===== src/rtl/nano_jeff_if.sv =====
// Memory bus between the nano_jeff core and its external 256-byte memory.
//   iaddr/inst  : instruction fetch address and the byte at that address
//   daddr/data  : data address and the byte at that address
//   wdata/wen   : write data and write enable (written on the rising edge)
// The core uses the master modport and the memory uses the slave modport.
interface nano_jeff_if;
    localparam int unsigned W = 8;

    logic [W-1:0] iaddr;
    logic [W-1:0] daddr;
    logic [W-1:0] wdata;
    logic [W-1:0] inst;
    logic [W-1:0] data;
    logic         wen;

    modport master (
        output iaddr, daddr, wdata, wen,
        input  inst, data
    );

    modport slave (
        input  iaddr, daddr, wdata, wen,
        output inst, data
    );
endinterface


===== src/rtl/nano_jeff.sv =====
// nano_jeff: 8-bit accumulator CPU core with one shared external memory.
// Every instruction is an opcode byte followed by an operand byte, and it takes
// two cycles: FETCH latches the opcode into IR, and EXEC reads the operand
// straight off inst and executes the instruction.
// Ports:
//   clk   : system clock, all state updates on the rising edge
//   reset : synchronous, active-high reset
//   bus   : memory bus (iaddr, daddr, wdata, wen out; inst, data in)
module nano_jeff (
    input  logic          clk,
    input  logic          reset,
    nano_jeff_if.master   bus
);
    localparam int unsigned W = 8;

    localparam logic [3:0] OP_NOP = 4'h0;
    localparam logic [3:0] OP_LDI = 4'h1;
    localparam logic [3:0] OP_LDA = 4'h2;
    localparam logic [3:0] OP_STA = 4'h3;
    localparam logic [3:0] OP_ADD = 4'h4;
    localparam logic [3:0] OP_SUB = 4'h5;
    localparam logic [3:0] OP_AND = 4'h6;
    localparam logic [3:0] OP_OR  = 4'h7;
    localparam logic [3:0] OP_XOR = 4'h8;
    localparam logic [3:0] OP_INC = 4'h9;
    localparam logic [3:0] OP_ADI = 4'hA;
    localparam logic [3:0] OP_JMP = 4'hB;
    localparam logic [3:0] OP_JZ  = 4'hC;
    localparam logic [3:0] OP_JC  = 4'hD;
    localparam logic [3:0] OP_JNZ = 4'hE;
    localparam logic [3:0] OP_HLT = 4'hF;

    typedef enum logic [1:0] {
        FETCH = 2'd0,
        EXEC  = 2'd1,
        HALT  = 2'd2
    } state_t;

    state_t       state, state_n;
    logic [W-1:0] pc, pc_n;
    logic [W-1:0] a, a_n;
    logic [W-1:0] ir, ir_n;
    logic         z, z_n;
    logic         c, c_n;

    logic [W-1:0] daddr_c;
    logic [W-1:0] wdata_c;
    logic         wen_c;
    logic [3:0]   op;
    logic [W:0]   alu;

    // Opcodes with a nonzero upper nibble execute as NOP.
    assign op = (ir[7:4] == 4'h0) ? ir[3:0] : OP_NOP;

    // State register.
    always_ff @(posedge clk) begin
        if (reset) begin
            state <= FETCH;
            pc    <= '0;
            a     <= '0;
            ir    <= '0;
            z     <= 1'b0;
            c     <= 1'b0;
        end else begin
            state <= state_n;
            pc    <= pc_n;
            a     <= a_n;
            ir    <= ir_n;
            z     <= z_n;
            c     <= c_n;
        end
    end

    // Next state, datapath and memory bus controls.
    always_comb begin
        state_n = state;
        pc_n    = pc;
        a_n     = a;
        ir_n    = ir;
        z_n     = z;
        c_n     = c;
        daddr_c = '0;
        wdata_c = a;
        wen_c   = 1'b0;
        alu     = '0;

        unique case (state)
            FETCH: begin
                ir_n    = bus.inst;
                pc_n    = W'(pc + W'(1));
                state_n = EXEC;
            end

            EXEC: begin
                daddr_c = bus.inst;
                pc_n    = W'(pc + W'(1));
                state_n = FETCH;
                unique case (op)
                    OP_LDI: begin
                        a_n = bus.inst;
                        z_n = (bus.inst == '0);
                    end
                    OP_LDA: begin
                        a_n = bus.data;
                        z_n = (bus.data == '0);
                    end
                    OP_STA: begin
                        wen_c = 1'b1;
                    end
                    OP_ADD: begin
                        alu = {1'b0, a} + {1'b0, bus.data};
                        a_n = alu[W-1:0];
                        c_n = alu[W];
                        z_n = (alu[W-1:0] == '0);
                    end
                    OP_SUB: begin
                        // Ninth bit of the extended difference is the borrow.
                        alu = {1'b0, a} - {1'b0, bus.data};
                        a_n = alu[W-1:0];
                        c_n = alu[W];
                        z_n = (alu[W-1:0] == '0);
                    end
                    OP_AND: begin
                        a_n = a & bus.data;
                        z_n = ((a & bus.data) == '0);
                    end
                    OP_OR: begin
                        a_n = a | bus.data;
                        z_n = ((a | bus.data) == '0);
                    end
                    OP_XOR: begin
                        a_n = a ^ bus.data;
                        z_n = ((a ^ bus.data) == '0);
                    end
                    OP_INC: begin
                        // Read-modify-write in one cycle: data is read and
                        // data+1 is written back at the same edge.
                        alu     = {1'b0, bus.data} + (W+1)'(1);
                        wdata_c = alu[W-1:0];
                        wen_c   = 1'b1;
                        c_n     = alu[W];
                        z_n     = (alu[W-1:0] == '0);
                    end
                    OP_ADI: begin
                        alu = {1'b0, a} + {1'b0, bus.inst};
                        a_n = alu[W-1:0];
                        c_n = alu[W];
                        z_n = (alu[W-1:0] == '0);
                    end
                    OP_JMP: pc_n = bus.inst;
                    OP_JZ:  if (z)  pc_n = bus.inst;
                    OP_JC:  if (c)  pc_n = bus.inst;
                    OP_JNZ: if (!z) pc_n = bus.inst;
                    OP_HLT: state_n = HALT;
                    default: ;
                endcase
            end

            HALT: ;

            default: state_n = FETCH;
        endcase
    end

    assign bus.iaddr = pc;
    assign bus.daddr = daddr_c;
    assign bus.wdata = wdata_c;
    // A store in flight must never reach memory while reset is asserted.
    assign bus.wen   = wen_c & ~reset;
endmodule


===== src/flat_wrapper.sv =====
// flat-port wrapper written by rule: the top's interface ports become plain ports
module nano_jeff_flat 
  (clk, reset, bus_iaddr, bus_daddr, bus_wdata, bus_wen, bus_inst, bus_data);
  nano_jeff_if bus_i ();
  input  logic clk;
  input  logic reset;
  output wire logic [$bits(bus_i.iaddr)-1:0] bus_iaddr;
  output wire logic [$bits(bus_i.daddr)-1:0] bus_daddr;
  output wire logic [$bits(bus_i.wdata)-1:0] bus_wdata;
  output wire logic [$bits(bus_i.wen)-1:0] bus_wen;
  input wire logic [$bits(bus_i.inst)-1:0] bus_inst;
  input wire logic [$bits(bus_i.data)-1:0] bus_data;
  assign bus_iaddr = bus_i.iaddr;
  assign bus_daddr = bus_i.daddr;
  assign bus_wdata = bus_i.wdata;
  assign bus_wen = bus_i.wen;
  assign bus_i.inst = bus_inst;
  assign bus_i.data = bus_data;
  nano_jeff u_core (.clk(clk), .reset(reset), .bus(bus_i));
endmodule

===== config.mk =====
export PLATFORM = asap7
export DESIGN_NAME = nano_jeff_flat
export DESIGN_NICKNAME = d
export VERILOG_FILES = /design/src/rtl/nano_jeff_if.sv /design/src/rtl/nano_jeff.sv /design/src/flat_wrapper.sv
export SDC_FILE = /design/constraint.sdc
export NUM_CORES = 1
export LEC_CHECK = 0
export BUFFER_PORTS_ARGS = -buffer_cell BUFx2_ASAP7_75t_R
export CORE_ASPECT_RATIO = 0.6
export CORE_MARGIN = 1.5
export CORE_UTILIZATION = 40
export CORNER = TC
export CTS_CLUSTER_DIAMETER = 15
export CTS_CLUSTER_SIZE = 8
export DETAILED_ROUTE_END_ITERATION = 10
export GPL_ROUTABILITY_DRIVEN = 0
export GPL_TIMING_DRIVEN = 0
export PLACE_DENSITY = 0.66
export SYNTH_ARGS = -nofsm -noshare
export SYNTH_HDL_FRONTEND = slang
export SYNTH_SLANG_ARGS = --single-unit

===== constraint.sdc =====
# times in ps, capacitances in fF
create_clock -name clk -period 1470 [get_ports clk]
set_clock_uncertainty 5 [all_clocks]
set_input_delay 367.5 -clock clk [delete_from_list [all_inputs] [get_ports clk]]
set_output_delay 367.5 -clock clk [all_outputs]
set_load 2 [all_outputs]

==> run summary, run 1 <==
Clock power frac - 13.8%
Share of cells above drive strength 1 - 43.5%
Clk slew on worst S/H paths - 32 ps
Final Hold Viols - 0
Routed WL - 1540 microns
Drt first pass iters - 4
N_diodes - 0
CP startpoint kind - input port
Register bit total from synthesis - 28
Top-count cell post-synth - AO21x1
Pwr Total - 0.0851 mW
Syn nets - 497
Critical Path AT - 637 ps
Post-synth top area share - 15.0%
P_sw - 0.0338 mW
Min Hold Slack - 56.5 ps
Worst Slack Setup Final - 461 ps
Hold_buf cts - 0
Final Core Density - 44.4%
H-tree lvl count - 1
Gate power share - 55.3%
Initial Util - 40.8%
P_leak - 56.1 nW
Core area - 134 sq um
Routed wire per std cell - 2.64 microns
I/O pins - 43
Hold Path Class - flop to flop
CTS tree - done
Worst path max stage delay - 47 ps
Die Width - 18.1 microns
Sequential area share after synthesis - 15.0%
Pin count of the biggest net entering global routing - 17
Resized cells post-CTS - 0
Final period utilization - 68.7%
ANT nets after route - 0
Peak Freq - 991 MHz
Slowest cell on crit path - AND3x1
Critical path peak fanout - 9
Area delta synth->final - 9.04%
Dominant cell type by area after synthesis - DFFHQNx1
Vias in the first global route - 4155
Main synth FF type - DFFHQNx1
GRT overflow - 0
Final setup fails - 0
Worst slack, placed - 463 ps
Yosys warns - 1
Reg2reg setup slack - 1025 ps
DRC - 0
Row count - 33
Layout net count - 538
CP delay by family, top - simple AND/OR/NAND/NOR gates
Commonest cells post-synth - AO21x1, INVx1, BUFx2
Sw Ratio - 39.7%
Vias - 4918
Async SR Flop Fraction - 0%
Die height - 12.0 microns
Max-Slew Margin vs Limit - 72.6%
Skew-Pair Late Insertion Delay - 58 ps
Worst Setup End Kind - output pin
Unique cell type count in the Yosys netlist - 43
Worst Max-Slew Pin Slew - 87.6 ps
Post-Syn Area - 54.5 sq um
Number of vias per cell - 8.46
Cell internal pwr - 0.0512 mW
Slew Limit Fails - 0
Die area - 218 sq um
Tmin final - 1009 ps
RSZ-0062 raised after global routing - no
TritonCTS Buffers - 3
Post CTS Setup Buffer Count - 0
GRT Util Overall - 8.25%
Root buffer cell - BUFx4
Sequential share of power - 31.0%
Peak supply drop - 473 uV
Largest cells by area after synthesis - DFFHQNx1, AO21x1, XNOR2x2
Fillers - 709
Max Cap Viol - 0
Setup TNS - 0 ps
Input/output buffers - 36
Buf/Inv on CP - 3
Run status - finished clean
Dpl hpwl - 1210 microns
PD cells - 1430 nW/um^2
Worst EP required - 1098 ps
Clk buf depth - 2
Crit path cell chain - BUFx2, BUFx2, AND3x1, AND3x1, AND3x1, XNOR2x2, OA21x2, BUFx2
Critical path class - input port to output pin
Mapped Avg Cell Area - 0.115 sq um
Clock sinks - 28
Syn Inst Count - 475
Global-route wire length before repair - 2310 microns
DRT iter0 DRCs - 159
[worst reg2reg max path, stage delays in order, from the launching register on]
cell	delay, ps
DFFHQNx1	58
BUFx6f	27
INVx3	14
AND2x2	27
FAx1	30
FAx1	31
INVx1	22
MAJx2	35
AO221x1	30
OA211x2	36
XNOR2x2	28
OR5x1	46
AO21x2	30
NAND3x2	13
[layer usage]
layer | GRT usage [%] | wire length [microns] | vias up
M1 | - | - | 1783
M2 | 23.1 | 652 | 2640
M3 | 13.2 | 616 | 464
M4 | 3.50 | 250 | 31
M5 | 0.536 | 17 | 0
M6 | 0 | 0 | 0
M7 | 0 | 0 | -
[through the flow]
| step | cells | instance area [sq um] |
|---|---|---|
| final | 581 | 59.4 |
| after global routing | 581 | 59.4 |
| after CTS | 581 | 59.4 |
| after detailed placement | 577 | 59.1 |
| after global placement | 577 | 59.1 |
| after floorplan | 475 | 54.5 |
[final cells by class]
class                           instances  area (sq um)  area share (%)
Clock buffer                            3         0.306           0.515
Tap cell                               66          1.92            3.24
Inverter                               49          2.25            3.78
Clock inverter                          1        0.0729           0.123
Buffer                                 39          3.19            5.37
Timing Repair Buffer                   36          2.62            4.42
Multi-Input combinational cell        359          40.9            68.8
Sequential cell                        28          8.16            13.7
[flip-flops by register name, indices dropped and copies added, names as in the netlist]
register,cells
u_core.state,2
u_core.z,1
u_core.a,8
u_core.c,1
u_core.ir,8
u_core.bus.iaddr,8
[logic make-up (layout without fill, tap and decap cells)]
family | count (synthesis) | count (layout) | synth area share (%)
AO/OA/AOI/OAI | 155 | 155 | 32.7
AND/OR/NAND/NOR | 147 | 147 | 25.9
buffers and inverters | 88 | 128 | 9.98
XOR/XNOR | 39 | 39 | 11.5
flip-flops | 28 | 28 | 15.0
adder cells (fa/ha/maj) | 18 | 18 | 4.87
[final timing paths]
kind / startpoint / end / cells after the start
hold reg to reg: u_core.state[0] / u_core.state[1] / 1
hold / removal: u_core.state[0] / u_core.state[1] / 1
setup reg to reg: u_core.a[0] / u_core.z / 13
setup / recovery: bus_data[1] / bus_wdata[7] / 8
[power groups by stage]
| stage | sequential, mW | clock [mW] | combinational, mW |
|---|---|---|---|
| after global placement | 0.0273 | 0 | 0.0461 |
| final | 0.0263 | 0.0117 | 0.0470 |
| after CTS | 0.0263 | 0.0120 | 0.0465 |
| after floorplan | 0.0272 | 0 | 0.0390 |
| after global routing | 0.0265 | 0.0125 | 0.0486 |
| after detailed placement | 0.0273 | 0 | 0.0464 |
[layout by cell type (no fill, tap or decap), types with 2 or more instances in the layout]
master	instances
AND2x2	25
AND4x1	6
OAI21x1	5
XNOR2x2	24
INVx2	3
INVx1	44
AND3x1	27
OA22x2	2
BUFx4	3
AOI22x1	2
FAx1	4
OR4x1	7
BUFx6f	4
AND5x1	4
OR5x1	11
OA21x2	29
AO32x1	3
BUFx2	67
INVx3	3
OR3x1	10
MAJx2	14
AO21x1	47
AO22x1	12
NAND2x1	30
OA211x2	15
AOI221x1	3
AO221x1	20
OAI22x1	4
OR2x2	10
AOI211x1	3
BUFx3	4
DFFHQNx1	28
AOI21x1	7
NOR2x1	12
XOR2x2	14
(Power assumes the default switching activity.)
==> run 2, diff against run 1 <==
PLACE_DENSITY = 0.68   (was 0.66)
clock period = 860 ps   (was 1470 ps; I/O delays follow)
==> run 2 against run 1 <==
Effect of this change: combinational power increased by 70%; via count increased by 1.1%; clock-buffer cell count unchanged; core utilization unchanged; clock power increased by 73%; final cell count unchanged; sequential cell count unchanged; sequential share of layout area unchanged; critical path depth unchanged; total power increased by 71%; first-iteration DRC count increased by 7.5%; register-to-register slack got worse by 610 ps; critical path type unchanged.
==> run summary, run 2 (synthesis results as in run 1) <==
Run status - finished clean
M4 routed WL - 260 microns
Tmin final - 704 ps
Critical path peak fanout - 9
Hold Path Class - flop to flop
Final setup fails - 0
RSZ-0062 raised after global routing - no
Vias - 4970
Worst Setup End Kind - output pin
Slew Limit Fails - 0
PD cells - 2440 nW/um^2
Number of vias per cell - 8.55
Global-route wire length before repair - 2270 microns
Peak supply drop - 622 uV
Row count - 33
Buf/Inv on CP - 3
Dpl hpwl - 1220 microns
Worst path max stage delay - 47 ps
Area delta synth->final - 9.04%
Most frequent cells in the layout - BUFx2, AO21x1, INVx1, NAND2x1, OA21x2
DRT iter0 DRCs - 171
Final Hold Viols - 0
Hold_buf cts - 0
Setup TNS - 0 ps
Worst slack, placed - 158 ps
Pwr Total - 0.145 mW
DRC - 0
Clk buf depth - 2
Resized cells post-CTS - 0
CTS tree - done
Die area - 218 sq um
Wire length on M2 - 631 microns
Worst EP required - 640 ps
Commonest non-fill, non-tap cell in the layout - BUFx2
H-tree lvl count - 1
I/O pins - 43
Max Cap Viol - 0
DR WL M3 - 608 microns
Slowest cell on crit path - AND3x1
CP delay by family, top - simple AND/OR/NAND/NOR gates
Drt first pass iters - 4
Worst Max-Slew Pin Slew - 83.1 ps
ANT nets after route - 0
Skew-Pair Late Insertion Delay - 59 ps
Layout net count - 538
CP startpoint kind - input port
Die Width - 18.1 microns
Critical Path AT - 484 ps
Core area - 134 sq um
Worst Slack Setup Final - 156 ps
Routed wire per std cell - 2.62 microns
Min Hold Slack - 60.2 ps
Root buffer cell - BUFx4
Vias in the first global route - 4196
TritonCTS Buffers - 3
Post CTS Setup Buffer Count - 0
Crit path cell chain - BUFx2, BUFx2, AND3x1, AND3x1, AND3x1, XNOR2x2, OA21x2, BUFx2
Final period utilization - 81.9%
Initial Util - 40.8%
Top routing layer used - M5
GRT overflow - 0
GRT Util Overall - 8.13%
Fillers - 709
Clock sinks - 28
Input/output buffers - 36
Die height - 12.0 microns
Max-Slew Margin vs Limit - 74.0%
P_leak - 56.1 nW
Routed WL - 1520 microns
Critical path class - input port to output pin
Share of cells above drive strength 1 - 43.5%
Peak Freq - 1420 MHz
Pin count of the biggest net entering global routing - 17
Clk slew on worst S/H paths - 33 ps
N_diodes - 0
run 2: report_power, final:
part	leakage (nW)	internal [mW]	switching, mW
sequential	6.23	0.0428	0.00229
combinational	49.4	0.0379	0.0420
clock	0.435	0.00691	0.0133
run 2: worst register-to-register path, stage by stage (launching register included):
cell and delay [ps]:
DFFHQNx1 57, BUFx6f 27, INVx3 15, AND2x2 26
FAx1 30, FAx1 31, INVx1 21, MAJx2 34
AO221x1 30, OA211x2 36, XNOR2x2 28, OR5x1 46
AO21x2 30, NAND3x2 13
run 2: metal layers:
metal	vias up	GRT usage (%)
M1	1784	-
M2	2697	22.6
M3	446	13.0
M4	43	3.46
M5	0	0.795
M6	0	0
M7	-	0
run 2: layout make-up:
class / instances / area, sq um / area share [%]
inverter: 49 / 2.25 / 3.78
clock buffer: 3 / 0.306 / 0.515
clock inverter: 1 / 0.0729 / 0.123
tap: 66 / 1.92 / 3.24
timing repair buffer: 36 / 2.62 / 4.42
sequential: 28 / 8.16 / 13.7
multi-input combinational: 359 / 40.9 / 68.8
buffer: 39 / 3.19 / 5.37
run 2: worst paths after layout:
check	start	endpoint	slack (ps)	cells past startpoint
setup / recovery	bus_data[1]	bus_wdata[7]	156	8
hold / removal	u_core.state[0]	u_core.state[1]	60	1
setup reg to reg	u_core.a[0]	u_core.z	417	13
hold reg to reg	u_core.state[0]	u_core.state[1]	60	1
run 2: through the flow:
| stage | utilization [%] | cells | cell area (sq um) |
|---|---|---|---|
| 2_1_floorplan | - | 475 | 54.5 |
| 3_3_place_gp | 44.2 | 577 | 59.1 |
| 3_5_place_dp | 44.2 | 577 | 59.1 |
| 4_1_cts | 44.4 | 581 | 59.4 |
| 5_1_grt | 44.4 | 581 | 59.4 |
| 6_report | 44.4 | 581 | 59.4 |
==> run 3, diff against run 2 <==
ABC_AREA = 1   (was not set)
PLACE_DENSITY = 0.66   (was 0.68)
clock period = 660 ps   (was 860 ps; I/O delays follow)
==> run 3 against run 2 <==
Effect of this change: worst hold slack improved by 0.73 ps; clock power is 29% higher; synthesized cell count up 12%; combinational power up 54%; routed wire length decreased by 4.3%; area after synthesis rose by 6.1%; die area up 4.8%; sequential cell count is the same; critical path type unchanged.
==> run summary, run 3 <==
Compound-Gate Fraction of Synth Area - 26.8%
Hold_buf cts - 0
Max Cap Viol - 0
Buf/Inv on CP - 3
DR WL M3 - 568 microns
CP startpoint kind - input port
Main synth FF type - DFFHQNx1
DRC - 0
P_leak - 54.9 nW
Largest family of logic cells by synthesized area - simple AND/OR/NAND/NOR gates
Footprint of the multi-input gates - 44.3 sq um
Pin count of the biggest net entering global routing - 17
Largest cells by area after synthesis - DFFHQNx1, NOR2x1, NAND2x1
Clk buf depth - 2
Xor/xnor cell area share of the yosys netlist - 9.70%
Resized cells post-CTS - 0
Share of cells above drive strength 1 - 29.3%
Peak Freq - 1710 MHz
Post-synth top area share - 14.1%
ANT nets after route - 0
Routed WL - 1460 microns
I/O pins - 43
Async SR Flop Fraction - 0%
Vias - 4715
Gate power share - 58.4%
Dpl hpwl - 1240 microns
Worst path most repeated cell - BUFx2
Slew Limit Fails - 0
Sequential share of power - 29.2%
Final period utilization - 88.3%
Global-route wire length before repair - 2240 microns
Critical Path AT - 413 ps
Die area - 228 sq um
Die Width - 18.5 microns
Area delta synth->final - 8.62%
Worst EP required - 490 ps
Final Hold Viols - 0
Layout net count - 597
Worst Setup End Kind - output pin
Max-Slew Margin vs Limit - 67.4%
Syn Inst Count - 534
Worst Max-Slew Pin Slew - 104 ps
Hold Path Class - flop to flop
Most frequent cells in the layout - INVx1, NOR2x1, BUFx2, NAND2x1, AOI21x1
Worst slack, placed - 77.7 ps
Worst path max stage delay - 44 ps
Fillers - 731
H-tree lvl count - 1
TritonCTS Buffers - 3
Routed wire per std cell - 2.27 microns
Post-Syn Area - 57.9 sq um
Input/output buffers - 36
Mapped Avg Cell Area - 0.108 sq um
Run status - finished clean
Wire length on M2 - 677 microns
Slowest cell on crit path - AND3x1
Crit path cell chain - BUFx2, BUFx2, AND3x1, NAND2x1, NOR2x1, NAND3x1, OA21x2, AO22x1, BUFx2
Unique cell type count in the Yosys netlist - 37
Clock sinks - 28
Post CTS Setup Buffer Count - 0
Adder-cell share of the synthesized area - 2.32%
Yosys warns - 1
Die height - 12.3 microns
Critical path peak fanout - 10
Top-count cell post-synth - INVx1
Register bit total from synthesis - 28
RSZ-0062 raised after global routing - no
Dominant cell type by area after synthesis - DFFHQNx1
Sw Ratio - 44.8%
Cell internal pwr - 0.116 mW
DRT iter0 DRCs - 71
Clock power frac - 12.3%
Core area - 142 sq um
Tmin final - 583 ps
Drt first pass iters - 4
M4 routed WL - 190 microns
Critical path class - input port to output pin
Worst Slack Setup Final - 76.9 ps
GRT Util Overall - 7.69%
Initial Util - 40.7%
CP delay by family, top - simple AND/OR/NAND/NOR gates
Root buffer cell - BUFx4
Number of vias per cell - 7.34
CTS tree - done
Vias in the first global route - 4239
Commonest cells post-synth - INVx1, NOR2x1, NAND2x1
GRT overflow - 0
P_sw - 0.0942 mW
Clk slew on worst S/H paths - 31 ps
Final setup fails - 0
FF+latch area - 8.16 sq um
Syn nets - 556
Skew-Pair Late Insertion Delay - 58 ps
N_diodes - 0
Sequential area share after synthesis - 14.1%
Peak supply drop - 1050 uV
PD cells - 3350 nW/um^2
Commonest non-fill, non-tap cell in the layout - INVx1
Row count - 34
Area share of and/or/nand/nor cells after synthesis - 37.7%
Setup TNS - 0 ps
-- run 3: changes by cell type after synthesis, moves of 11 or more --
cell	before	now
OAI21x1	5	22
INVx1	44	76
NOR2x1	12	75
AOI21x1	7	34
XNOR2x2	24	13
OA211x2	15	1
OR5x1	11	0
AO21x1	47	31
NAND3x1	1	12
NAND2x1	30	51
AO221x1	20	3
-- run 3: power by group through the flow --
stage | Sequential, mW | Combinational (mW) | Clock, mW
floorplan | 0.0634 | 0.105 | 0
CTS | 0.0615 | 0.123 | 0.0265
finish | 0.0615 | 0.123 | 0.0260
global route | 0.0619 | 0.128 | 0.0281
detailed placement | 0.0638 | 0.122 | 0
global placement | 0.0636 | 0.121 | 0
-- run 3: area by class of cell --
class,instances,share of cell area [%]
Buffer,24,2.90
Clock buffer,3,0.487
Sequential cell,28,13.0
Timing Repair Buffer,36,4.18
Inverter,80,5.73
Multi-Input combinational cell,402,70.4
Clock inverter,1,0.116
Tap cell,68,3.16
-- run 3: cells by family after synthesis --
family                     after synthesis
AOI/OAI and AO/OA                      138
buffers and inverters                  104
and+or+nand+nor                        221
xor gates and xnor gates                35
DFF                                     28
adders and majority gates                8
-- run 3: worst paths after layout --
path                                     startpoint                   to  slack (ps)  cells past startpoint
worst min register to register  u_core.bus.iaddr[7]  u_core.bus.iaddr[7]          61                      2
worst max register to register          u_core.a[1]             u_core.z         221                     11
worst max-delay path                    bus_data[2]         bus_wdata[7]          77                      9
worst min-delay path            u_core.bus.iaddr[7]  u_core.bus.iaddr[7]          61                      2
-- run 3: metrics by stage --
stage	utilization [%]	power, mW	std cells	area (sq um)	hold slack [ps]
2_1_floorplan	-	0.168	534	57.9	58.5
3_3_place_gp	43.9	0.185	638	62.5	61.3
3_5_place_dp	43.9	0.186	638	62.5	61.8
4_1_cts	44.2	0.211	642	62.8	61.4
5_1_grt	44.2	0.218	642	62.8	63.7
6_report	44.2	0.210	642	62.8	60.9
-- run 3: metal layers --
metal	up-vias	global-route usage (%)	share of wire (%)
M7	-	0	0
M6	0	0	0
M5	0	0.559	1.6
M4	31	2.72	13
M3	295	12.6	39
M2	2575	21.6	46
M1	1814	-	-
-- run 3: tightest hold or removal path: stages (launching register included) --
cell and delay [ps]:
DFFHQNx1 55, AO21x1 21, AOI21x1 8
